File: config.mk
export PLATFORM = asap7
export DESIGN_NAME = seq_mult_unit
export DESIGN_NICKNAME = d
export VERILOG_FILES = /design/src/rtl/kgp_alu_pkg.sv /design/src/rtl/seq_mult_unit_adder.sv /design/src/rtl/seq_mult_unit.sv
export SDC_FILE = /design/constraint.sdc
export NUM_CORES = 1
export LEC_CHECK = 0
export ABC_AREA = 1
export BUFFER_PORTS_ARGS = -buffer_cell BUFx2_ASAP7_75t_R
export CAP_MARGIN = 5
export CELL_PAD_IN_SITES_DETAIL_PLACEMENT = 1
export CELL_PAD_IN_SITES_GLOBAL_PLACEMENT = 2
export CORE_UTILIZATION = 30
export CORNER = TC
export DETAILED_ROUTE_END_ITERATION = 6
export HOLD_SLACK_MARGIN = 2.0
export PLACE_DENSITY_LB_ADDON = 0.2
export SYNTH_ARGS = -nofsm -noshare
export SYNTH_HDL_FRONTEND = slang
export SYNTH_SLANG_ARGS = --single-unit
File: constraint.sdc
# times in ps, capacitances in fF
create_clock -name clk -period 1796 [get_ports clk]
set_input_delay 89.8 -clock clk [delete_from_list [all_inputs] [get_ports clk]]
set_output_delay 89.8 -clock clk [all_outputs]
set_load 2 [all_outputs]
File: src/rtl/kgp_alu_pkg.sv
// Shared definitions for the KgpRisc ALU multi-cycle units.
//   state_e    : sequencer states of the shift-and-add multiplier
//   KGP_WIDTH  : default datapath width
package kgp_alu_pkg;

    localparam int unsigned KGP_WIDTH = 32;

    typedef enum logic [1:0] {
        ST_IDLE,
        ST_RUN,
        ST_NEG,
        ST_DONE
    } state_e;

endpackage

File: src/rtl/seq_mult_unit_adder.sv
// WIDTH-bit ripple-carry adder built from FullAdder cells.
// Ports:
//   FullAdder     : a, b, cin -> s, cout (single bit)
//   ripple_adder_w: x, y (WIDTH), cin -> s (WIDTH), cout
module FullAdder (
    input  logic a,
    input  logic b,
    input  logic cin,
    output logic s,
    output logic cout
);
    assign s    = a ^ b ^ cin;
    assign cout = (a & b) | (cin & (a ^ b));
endmodule

module ripple_adder_w #(
    parameter int unsigned WIDTH = 32
) (
    input  logic [WIDTH-1:0] x,
    input  logic [WIDTH-1:0] y,
    input  logic             cin,
    output logic [WIDTH-1:0] s,
    output logic             cout
);
    logic [WIDTH:0] c;

    assign c[0] = cin;

    for (genvar i = 0; i < WIDTH; i++) begin : g_fa
        FullAdder u_fa (
            .a   (x[i]),
            .b   (y[i]),
            .cin (c[i]),
            .s   (s[i]),
            .cout(c[i+1])
        );
    end

    assign cout = c[WIDTH];
endmodule

File: src/rtl/seq_mult_unit.sv
// Multi-cycle shift-and-add multiplier, one ripple add per clock.
// Ports:
//   clk, rst (async, active-high)
//   start, a, b, is_signed : request and operands, sampled in IDLE only
//   busy                   : high from the cycle after start until done
//   done                   : one-cycle pulse, product valid from that cycle
//   product                : 2*WIDTH result, held until the next result
// Configuration: define MULT_SIGNED_EN to honour is_signed (magnitude
// multiply followed by a conditional two's-complement NEG cycle).
module seq_mult_unit
    import kgp_alu_pkg::*;
#(
    parameter int unsigned WIDTH = KGP_WIDTH
) (
    input  logic               clk,
    input  logic               rst,
    input  logic               start,
    input  logic [WIDTH-1:0]   a,
    input  logic [WIDTH-1:0]   b,
    input  logic               is_signed,
    output logic               busy,
    output logic               done,
    output logic [2*WIDTH-1:0] product
);
    localparam int unsigned CW = (WIDTH > 1) ? $clog2(WIDTH) : 1;
    localparam logic [CW-1:0] LAST = CW'(WIDTH - 1);

    state_e               state_q;
    logic [WIDTH-1:0]     mcand_q;
    logic [2*WIDTH-1:0]   p_q;
    logic [CW-1:0]        cnt_q;
    logic                 busy_q;
    logic                 done_q;
    logic [2*WIDTH-1:0]   product_q;

    logic [WIDTH-1:0]     addend;
    logic [WIDTH-1:0]     sum_s;
    logic                 sum_c;
    logic [2*WIDTH-1:0]   p_run_d;
    logic [WIDTH-1:0]     a_ld;
    logic [WIDTH-1:0]     b_ld;

    assign addend = p_q[0] ? mcand_q : '0;

    ripple_adder_w #(.WIDTH(WIDTH)) u_add (
        .x   (p_q[2*WIDTH-1:WIDTH]),
        .y   (addend),
        .cin (1'b0),
        .s   (sum_s),
        .cout(sum_c)
    );

    // Adder carry-out lands in the top product bit as the register shifts.
    assign p_run_d = {sum_c, sum_s, p_q[WIDTH-1:1]};

`ifdef MULT_SIGNED_EN
    logic                 neg_q;
    logic                 sgn_q;
    logic [2*WIDTH-1:0]   p_neg_d;

    always_comb begin
        a_ld = a;
        b_ld = b;
        if (is_signed) begin
            if (a[WIDTH-1]) a_ld = ~a + 1'b1;
            if (b[WIDTH-1]) b_ld = ~b + 1'b1;
        end
    end

    assign p_neg_d = neg_q ? (~p_q + 1'b1) : p_q;
`else
    logic unused_is_signed;
    assign unused_is_signed = is_signed;

    always_comb begin
        a_ld = a;
        b_ld = b;
    end
`endif

    always_ff @(posedge clk or posedge rst) begin
        if (rst) begin
            state_q   <= ST_IDLE;
            mcand_q   <= '0;
            p_q       <= '0;
            cnt_q     <= '0;
            busy_q    <= 1'b0;
            done_q    <= 1'b0;
            product_q <= '0;
`ifdef MULT_SIGNED_EN
            neg_q     <= 1'b0;
            sgn_q     <= 1'b0;
`endif
        end else begin
            done_q <= 1'b0;
            unique case (state_q)
                ST_IDLE: begin
                    if (start) begin
                        mcand_q <= a_ld;
                        p_q     <= {{WIDTH{1'b0}}, b_ld};
                        cnt_q   <= '0;
                        busy_q  <= 1'b1;
                        state_q <= ST_RUN;
`ifdef MULT_SIGNED_EN
                        sgn_q   <= is_signed;
                        neg_q   <= is_signed & (a[WIDTH-1] ^ b[WIDTH-1]);
`endif
                    end
                end
                ST_RUN: begin
                    p_q   <= p_run_d;
                    cnt_q <= cnt_q + 1'b1;
                    if (cnt_q == LAST) begin
`ifdef MULT_SIGNED_EN
                        if (sgn_q) begin
                            state_q <= ST_NEG;
                        end else begin
                            product_q <= p_run_d;
                            done_q    <= 1'b1;
                            busy_q    <= 1'b0;
                            state_q   <= ST_DONE;
                        end
`else
                        product_q <= p_run_d;
                        done_q    <= 1'b1;
                        busy_q    <= 1'b0;
                        state_q   <= ST_DONE;
`endif
                    end
                end
`ifdef MULT_SIGNED_EN
                ST_NEG: begin
                    p_q       <= p_neg_d;
                    product_q <= p_neg_d;
                    done_q    <= 1'b1;
                    busy_q    <= 1'b0;
                    state_q   <= ST_DONE;
                end
`endif
                ST_DONE: begin
                    state_q <= ST_IDLE;
                end
                default: begin
                    state_q <= ST_IDLE;
                end
            endcase
        end
    end

    assign busy    = busy_q;
    assign done    = done_q;
    assign product = product_q;

endmodule

==> results of run 1 <==
## Yosys cell counts
| cell type | count | area share (%) |
|---|---|---|
| DFFASRHQNx1 | 169 | 51 |
| OAI21x1 | 134 | 12 |
| INVx1 | 133 | 4.6 |
| NOR2x1 | 132 | 9.1 |
| NAND2x1 | 34 | 2.4 |
| AO21x1 | 33 | 2.3 |
| OAI22x1 | 32 | 3.7 |
| AOI22x1 | 31 | 3.6 |
| FAx1 | 31 | 5.0 |
| BUFx2 | 26 | 1.5 |
| BUFx3 | 12 | 0.83 |
| BUFx6f | 7 | 0.81 |
| INVx2 | 4 | 0.18 |
| AND2x2 | 3 | 0.21 |
| BUFx12f | 3 | 0.62 |
| XOR2x2 | 3 | 0.38 |
| BUFx4f | 2 | 0.18 |
| OR2x2 | 2 | 0.14 |
| AND3x1 | 1 | 0.069 |
| AO22x1 | 1 | 0.10 |
| AOI21x1 | 1 | 0.092 |
| BUFx4 | 1 | 0.081 |
| NAND2x2 | 1 | 0.12 |
| NAND3x1 | 1 | 0.13 |
| NAND3x2 | 1 | 0.23 |
| NOR2x2 | 1 | 0.12 |
| NOR3x1 | 1 | 0.13 |
| NOR3x2 | 1 | 0.23 |
| OR3x1 | 1 | 0.069 |
| TIEHIx1 | 1 | 0.035 |
## registers in the layout, indices dropped and copies added, names as in the netlist
signal and count:
mcand_q 32, p_q 64, done 1, product 64, state_q 2, cnt_q 5
busy 1
## kinds of logic after synthesis
logic type / share of synthesized area [%]
AND/OR/NAND/NOR: 12.9
buffers and inverters: 8.82
AO/OA/AOI/OAI: 22.1
other: 0.0346
XOR/XNOR: 0.381
adder cells (fa/ha/maj): 5.01
flip-flops: 50.7
## final cells by class
class	count	area (sq um)	share of cell area (%)
tie cells	169	7.39	4.95
repair buffers	141	10.6	7.13
flip-flops and latches	169	64.1	42.9
multi-input cells	445	51.1	34.2
well taps	150	4.37	2.93
clock buffers	29	5.47	3.66
clock inverters	2	0.175	0.117
inverters	137	6.11	4.09
## how the worst max path moves through the flow
| stage | from | endpoint | slack, ps | depth (start not counted) |
|---|---|---|---|---|
| floorplan | p_q[0] | product[62] | 249 | 65 |
| global placement | p_q[0] | product[62] | 165 | 64 |
| detailed placement | p_q[0] | product[62] | 166 | 64 |
| CTS | p_q[0] | product[62] | 153 | 64 |
| global route | p_q[0] | product[62] | 60 | 64 |
| finish | p_q[0] | product[62] | 183 | 64 |
## power by group through the flow
stage / Sequential, uW / Clock (uW) / Combinational [uW]
final: 234 / 104 / 354
after global routing: 238 / 110 / 379
after CTS: 235 / 107 / 360
after detailed placement: 237 / 0 / 359
after global placement: 237 / 0 / 357
after floorplan: 233 / 0 / 315
## cell usage in the layout (no fill, tap or decap), types with 4 or more instances in the layout
master,count
OAI21x1,134
NAND2x1,34
INVx1,132
BUFx2,134
DFFASRHQNx1,169
OAI22x1,32
BUFx10,23
BUFx3,5
AOI22x1,31
TIEHIx1,169
FAx1,31
BUFx6f,4
NOR2x1,132
AO21x1,33
## worst max-delay path, delay by kind of cell, from the launching register on
kind | cells | cell delay [ps]
buffers and inverters | 31 | 632
AND/OR/NAND/NOR | 1 | 30
flip-flops | 1 | 66
adder cells (fa/ha/maj) | 31 | 838
AO/OA/AOI/OAI | 1 | 14
## through the flow
step,cell area [sq um],worst slack (ps),std cells
after floorplan,134,249,971
after global placement,144,165,1211
after detailed placement,144,166,1211
after CTS,149,153,1242
after global routing,149,60.4,1242
final,149,183,1242
## metal layers
layer  up-vias  part of all wire [%]  track usage (%)
M6           0                     0                0
M2        4582                    43             15.8
M1        2853                     -                -
M3         285                    48             13.0
M5           0                   3.3             2.12
M7           -                     0                0
M4          88                   5.6             2.11
==> flow_metrics.env, run 1 <==
export IMPL_die_area_sq_um=507
export IMPL_dr_wl_m4_um=149
export IMPL_relSlewSlack_pct=27.4
export IMPL_dp_hpwl_um=1710
export IMPL_powerDensity_nw_per_um2=4630
export IMPL_crit_path_top_delay_cell="DFFASRHQNx1"
export IMPL_worst_setup_path_start_kind="register"
export IMPL_avgSynthCellArea_sq_um=0.157
export IMPL_synth_seq_cells=169
export IMPL_clock_sinks=169
export IMPL_grt_pass1_wl_um=4250
export IMPL_setup_viol=0
export IMPL_ys_types=30
export IMPL_drv_slew=0
export IMPL_clk_latency_ps=88
export IMPL_first_iter_violations=125
export IMPL_hold_class="in -> reg"
export IMPL_vias_per_cell=6.29
export IMPL_cp_max_fo=18
export IMPL_syn_to_final_growth_pct=18.2
export IMPL_vias=7808
export IMPL_core_area_sq_um=414
export IMPL_htree_levels=4
export IMPL_routed_wl_um=2680
export IMPL_yosysSeqAreaShare_pct=50.7
export IMPL_grt_total_usage_pct=6.70
export IMPL_fp_dieH_um=22.5
export IMPL_reg2reg_to="product[62]"
export IMPL_r2r_start="p_q[0]"
export IMPL_m3_length_um=1280
export IMPL_critPathKind="reg -> reg"
export IMPL_holdWs_ps=21.4
export IMPL_cts_resized=0
export IMPL_hold_depth=2
export IMPL_cts_setup_buffers=0
export IMPL_syn_area_sq_um=126
export IMPL_numCtsBuffers=17
export IMPL_rsz0062_at_grt="no"
export IMPL_power_frac_seq_pct=33.8
export IMPL_timing_final_hold_violations=0
export IMPL_fin_nets=1179
export IMPL_cp_end_kind="register"
export IMPL_cts_tree="built"
export IMPL_drc=0
export IMPL_rows=75
export IMPL_comb_power_share_pct=51.2
export IMPL_status="finished, final reports clean"
export IMPL_p_leak_uw=0.0871
export IMPL_finClkSkew_ps=5.81
export IMPL_irDropWorstVdd_uv=1000
export IMPL_m2Wirelength_um=1160
export IMPL_start_util_pct=30.5
export IMPL_drt_pass1_iterations=3
export IMPL_drive_gt1_share_pct=17.3
export IMPL_diodes=0
export IMPL_wl_per_cell_um=2.15
export IMPL_die_w_um=22.5
export IMPL_max_cap_violations=0
export IMPL_postRouteAntennaNets=0
export IMPL_max_freq_mhz=620
export IMPL_intPower_uw=391
export IMPL_worst_slew_pin_slew_ps=232
export IMPL_hp_start="a[20]"
export IMPL_fillers=2381
export IMPL_r2r_slack_ps=183
export IMPL_setup_tns_ps=0
export IMPL_p_clk_share_pct=15.0
export IMPL_clock_root_buffer="BUFx4"
export IMPL_power_uw=692
export IMPL_postCtsHoldBufs=0
export IMPL_ys_warn_count=1
export IMPL_fin_util_pct=36.0
export IMPL_holdPathEnd="mcand_q[20]"
export IMPL_place_gp_congestion=0.511
export IMPL_grt_max_degree=114
export IMPL_overflow=0
export IMPL_critPathRequiredTime_ps=1858
export IMPL_worst_ep_arrival_time_ps=1675
export IMPL_io_pins=134
export IMPL_crit_path_frequent_cell="FAx1"
export IMPL_switching_share_pct=43.5
export IMPL_period_share_pct=89.8
export IMPL_p_sw_uw=301
export IMPL_cts_buffer_depth=2
export IMPL_syn_inst=803
export IMPL_portBuffers=132
export IMPL_cp_slowest_stage_delay_ps=66
export IMPL_rr_worst_depth=64
export IMPL_period_needed_ps=1613
export IMPL_first_global_vias=7866
export IMPL_clk_pin_slew_ps=17
(Power assumes the default switching activity.)
==> run 2, diff against run 1 <==
- CTS_BUF_LIST: default -> BUFx4_ASAP7_75t_R
==> run 2 against run 1 <==
Compared with the run above: first-iteration DRC count is 13% higher; cell count stayed put; wire length hardly changed; count of clock-buffer cells in the layout shrank 10; critical endpoint unchanged; maximum frequency grew 0.26%; highest routed layer unchanged; flip-flop and latch count unchanged; die area did not move; clock skew about the same; sequential share of layout area rose by 0.86 points; clock power shrank 43%; sequential power about the same; critical path depth is the same; largest cell class unchanged.
==> flow_metrics.env, run 2 (synthesized netlist as in run 1, its figures left out) <==
export IMPL_placed_cell_area_sq_um=144
export IMPL_clk_pin_slew_ps=28
export IMPL_rows=75
export IMPL_fillers=2391
export IMPL_routed_wl_um=2670
export IMPL_setup_viol=0
export IMPL_place_gp_congestion=0.511
export IMPL_final_cell_count_no_fill=1242
export IMPL_setup_tns_ps=0
export IMPL_max_cap_violations=0
export IMPL_cts_tree="built"
export IMPL_cp_slowest_stage_delay_ps=69
export IMPL_drv_slew=0
export IMPL_cp_end_kind="register"
export IMPL_grt_pass1_wl_um=4240
export IMPL_finClkSkew_ps=5.85
export IMPL_io_pins=134
export IMPL_fin_nets=1179
export IMPL_drt_pass1_iterations=3
export IMPL_wl_per_cell_um=2.15
export IMPL_grt_max_degree=114
export IMPL_die_area_sq_um=507
export IMPL_htree_levels=4
export IMPL_portBuffers=132
export IMPL_first_global_vias=7854
export IMPL_drive_gt1_share_pct=17.3
export IMPL_cts_setup_buffers=0
export IMPL_core_area_sq_um=414
export IMPL_numPlacedInstances=1211
export IMPL_cp_max_fo=18
export IMPL_fp_dieH_um=22.5
export IMPL_grt_total_usage_pct=6.69
export IMPL_period_needed_ps=1609
export IMPL_critPathKind="reg -> reg"
export IMPL_rsz0062_at_grt="no"
export IMPL_powerDensity_nw_per_um2=4420
export IMPL_critPathRequiredTime_ps=1854
export IMPL_max_freq_mhz=622
export IMPL_clk_latency_ps=80
export IMPL_hold_class="in -> reg"
export IMPL_p_leak_uw=0.0819
export IMPL_worst_slew_pin_slew_ps=232
export IMPL_first_iter_violations=141
export IMPL_die_w_um=22.5
export IMPL_clock_sinks=169
export IMPL_postCtsHoldBufs=0
export IMPL_final_cell_mix="DFFASRHQNx1, TIEHIx1, OAI21x1"
export IMPL_overflow=0
export IMPL_diodes=0
export IMPL_worst_ep_arrival_time_ps=1667
export IMPL_crit_path_frequent_cell="FAx1"
export IMPL_numCtsBuffers=17
export IMPL_vias_per_cell=6.28
export IMPL_vias=7798
export IMPL_timing_final_hold_violations=0
export IMPL_dp_hpwl_um=1710
export IMPL_cts_resized=0
export IMPL_irDropWorstVdd_uv=989
export IMPL_drc=0
export IMPL_period_share_pct=89.6
export IMPL_syn_to_final_growth_pct=15.9
export IMPL_final_area_sq_um=146
export IMPL_cts_buffer_depth=2
export IMPL_crit_path_top_delay_cell="DFFASRHQNx1"
export IMPL_status="finished, final reports clean"
export IMPL_start_util_pct=30.5
export IMPL_worst_setup_path_start_kind="register"
export IMPL_clock_root_buffer="BUFx4"
export IMPL_relSlewSlack_pct=27.5
export IMPL_postRouteAntennaNets=0
-- run 2: power breakdown --
| part | internal, uW | switching (uW) | total [uW] | leakage [uW] |
|---|---|---|---|---|
| registers | 191 | 41.9 | 233 | 0.0290 |
| logic | 137 | 217 | 354 | 0.0499 |
| clock network | 20.8 | 38.8 | 59.6 | 0.00298 |
| total | 348 | 298 | 646 | 0.0819 |
-- run 2: final timing paths --
path	slack (ps)	end	cells after the start	start
hold / removal	25	mcand_q[20]	2	a[20]
setup reg to reg	187	product[62]	64	p_q[0]
max in group asynchronous	1609	product[24]	3	rst
setup / recovery	187	product[62]	64	p_q[0]
min in group asynchronous	29	product[57]	2	rst
hold reg to reg	55	p_q[43]	1	p_q[43]
-- run 2: area by class of cell --
cell class / instances / area, sq um / area share (%)
Clock buffer: 19 / 1.94 / 1.32
Clock inverter: 12 / 0.758 / 0.518
Inverter: 137 / 6.11 / 4.17
Multi-Input combinational cell: 445 / 51.1 / 34.9
Sequential cell: 169 / 64.1 / 43.8
Tap cell: 150 / 4.37 / 2.99
Tie cell: 169 / 7.39 / 5.05
Timing Repair Buffer: 141 / 10.6 / 7.27
-- run 2: stage by stage --
stage	setup slack [ps]	utilization (%)	hold WS [ps]	power, uW
after floorplan	249	-	54.3	548
after global placement	165	34.7	55.4	594
after detailed placement	166	34.7	55.9	596
after CTS	157	35.3	19.6	656
after global routing	63.5	35.3	15.4	682
final	187	35.3	25.3	646
-- run 2: worst max-delay path: cells and delay by family, from the launching register on --
| family | cells | cell delay [ps] |
|---|---|---|
| AO/OA/AOI/OAI | 1 | 14 |
| flip-flops | 1 | 69 |
| adder cells (fa/ha/maj) | 31 | 836 |
| AND/OR/NAND/NOR | 1 | 30 |
| buffers and inverters | 31 | 630 |
-- run 2: metal layers --
layer	track usage [%]	routed length (um)	vias to the layer above
M7	0	0	-
M6	0	0	0
M5	2.15	88	0
M4	2.11	146	87
M3	12.9	1280	268
M2	15.7	1160	4590
M1	-	-	2853
==> run 3, diff against run 2 <==
- RECOVER_POWER: default -> 100
==> run 3 against run 2 <==
Compared with the run above: the flow now finishes with violations (max-capacitance violations, max-slew violations); critical path depth stayed put; maximum frequency decreased by 1.5%; largest cell class unchanged; combinational power is 1% higher; cell area decreased by 0.31%; total power increased by 0.73%; largest power group unchanged; register-to-register slack got worse by 25 ps; core utilization down 0.11 points; hold slack is essentially flat; cell count unchanged; die area did not move.
==> flow_metrics.env, run 3 (synthesized netlist as in run 1, its figures left out) <==
export IMPL_status="finished with violations"
export IMPL_violations="max-capacitance violations, max-slew violations"
export IMPL_timing_final_hold_violations=0
export IMPL_powerDensity_nw_per_um2=4460
export IMPL_die_area_sq_um=507
export IMPL_die_w_um=22.5
export IMPL_fin_nets=1179
export IMPL_max_cap_violations=3
export IMPL_numCtsBuffers=17
export IMPL_hold_class="in -> reg"
export IMPL_relSlewSlack_pct=-66.7
export IMPL_cts_buffer_depth=2
export IMPL_vias=7809
export IMPL_rows=75
export IMPL_drt_pass1_iterations=3
export IMPL_setup_tns_ps=0
export IMPL_final_cell_count_no_fill=1242
export IMPL_rsz0062_at_grt="no"
export IMPL_cts_setup_buffers=0
export IMPL_postCtsHoldBufs=0
export IMPL_cp_max_fo=18
export IMPL_cp_end_kind="register"
export IMPL_dp_hpwl_um=1710
export IMPL_grt_total_usage_pct=6.69
export IMPL_htree_levels=4
export IMPL_core_area_sq_um=414
export IMPL_crit_path_frequent_cell="FAx1"
export IMPL_routed_wl_um=2680
export IMPL_worst_setup_path_start_kind="register"
export IMPL_place_gp_congestion=0.511
export IMPL_start_util_pct=30.5
export IMPL_irDropWorstVdd_uv=982
export IMPL_drc=0
export IMPL_first_iter_violations=135
export IMPL_grt_pass1_wl_um=4240
export IMPL_syn_to_final_growth_pct=15.5
export IMPL_setup_viol=0
export IMPL_postRouteAntennaNets=0
export IMPL_power_uw=651
export IMPL_io_pins=134
export IMPL_p_leak_uw=0.0806
export IMPL_critPathKind="reg -> reg"
export IMPL_grt_max_degree=114
export IMPL_period_needed_ps=1633
export IMPL_max_freq_mhz=612
export IMPL_cts_tree="built"
export IMPL_drv_slew=442
export IMPL_clock_sinks=169
export IMPL_clk_pin_slew_ps=28
export IMPL_numPlacedInstances=1211
export IMPL_final_cell_mix="DFFASRHQNx1, TIEHIx1, BUFx2, INVx1, OAI21x1"
export IMPL_finClkSkew_ps=5.85
export IMPL_worst_slew_pin_slew_ps=533
export IMPL_worst_ep_arrival_time_ps=1691
export IMPL_drive_gt1_share_pct=16.9
export IMPL_cts_resized=0
export IMPL_clock_root_buffer="BUFx4"
export IMPL_overflow=0
export IMPL_clk_latency_ps=80
export IMPL_diodes=0
export IMPL_vias_per_cell=6.29
export IMPL_fp_dieH_um=22.5
export IMPL_wl_per_cell_um=2.16
export IMPL_first_global_vias=7854
export IMPL_portBuffers=132
export IMPL_period_share_pct=90.9
export IMPL_cp_slowest_stage_delay_ps=68
export IMPL_crit_path_top_delay_cell="DFFASRHQNx1"
export IMPL_critPathRequiredTime_ps=1854
run 3: worst paths after layout:
kind	slack [ps]	from	to	cells after the start
max	163	p_q[0]	product[62]	64
max reg2reg	163	p_q[0]	product[62]	64
max in group asynchronous	1297	rst	product[24]	3
min reg2reg	55	p_q[43]	p_q[43]	1
min	25	a[20]	mcand_q[20]	2
min in group asynchronous	130	rst	product[57]	2
run 3: stage by stage:
stage / util [%] / area, sq um / worst slack (ps) / hold WS, ps
global route: 35.2 / 146 / 37.4 / 15.4
finish: 35.2 / 146 / 163 / 25.3
detailed placement: 34.7 / 144 / 166 / 55.9
floorplan: - / 134 / 249 / 54.3
global placement: 34.7 / 144 / 165 / 55.4
CTS: 35.3 / 146 / 157 / 19.6
run 3: cell type report:
| type | instances | area [sq um] |
|---|---|---|
| tie cells | 169 | 7.39 |
| well taps | 150 | 4.37 |
| multi-input cells | 445 | 51.0 |
| flip-flops and latches | 169 | 64.1 |
| clock buffers | 19 | 1.94 |
| clock inverters | 12 | 0.758 |
| fillers | 2395 | 269 |
| inverters | 137 | 6.04 |
| repair buffers | 141 | 10.3 |
run 3: per-layer routing:
metal  wire [um]  share of wire [%]  global-route usage, %
M7             0                  0                      0
M3          1290                 48                   12.9
M2          1160                 43                   15.7
M5            88                3.3                   2.15
M4           149                5.6                   2.11
M6             0                  0                      0
run 3: power breakdown:
group | switching (uW) | leakage, uW | internal (uW)
combinational | 217 | 0.0487 | 141
clock | 38.9 | 0.00298 | 20.8
sequential | 41.8 | 0.0290 | 191
total | 298 | 0.0806 | 353
run 3: critical path: cells and delay by family (launching register included):
family / cells / cell delay, ps
buf+inv: 31 / 648
simple gates: 1 / 35
fa+ha+maj: 31 / 839
compound gates: 1 / 14
flops: 1 / 68
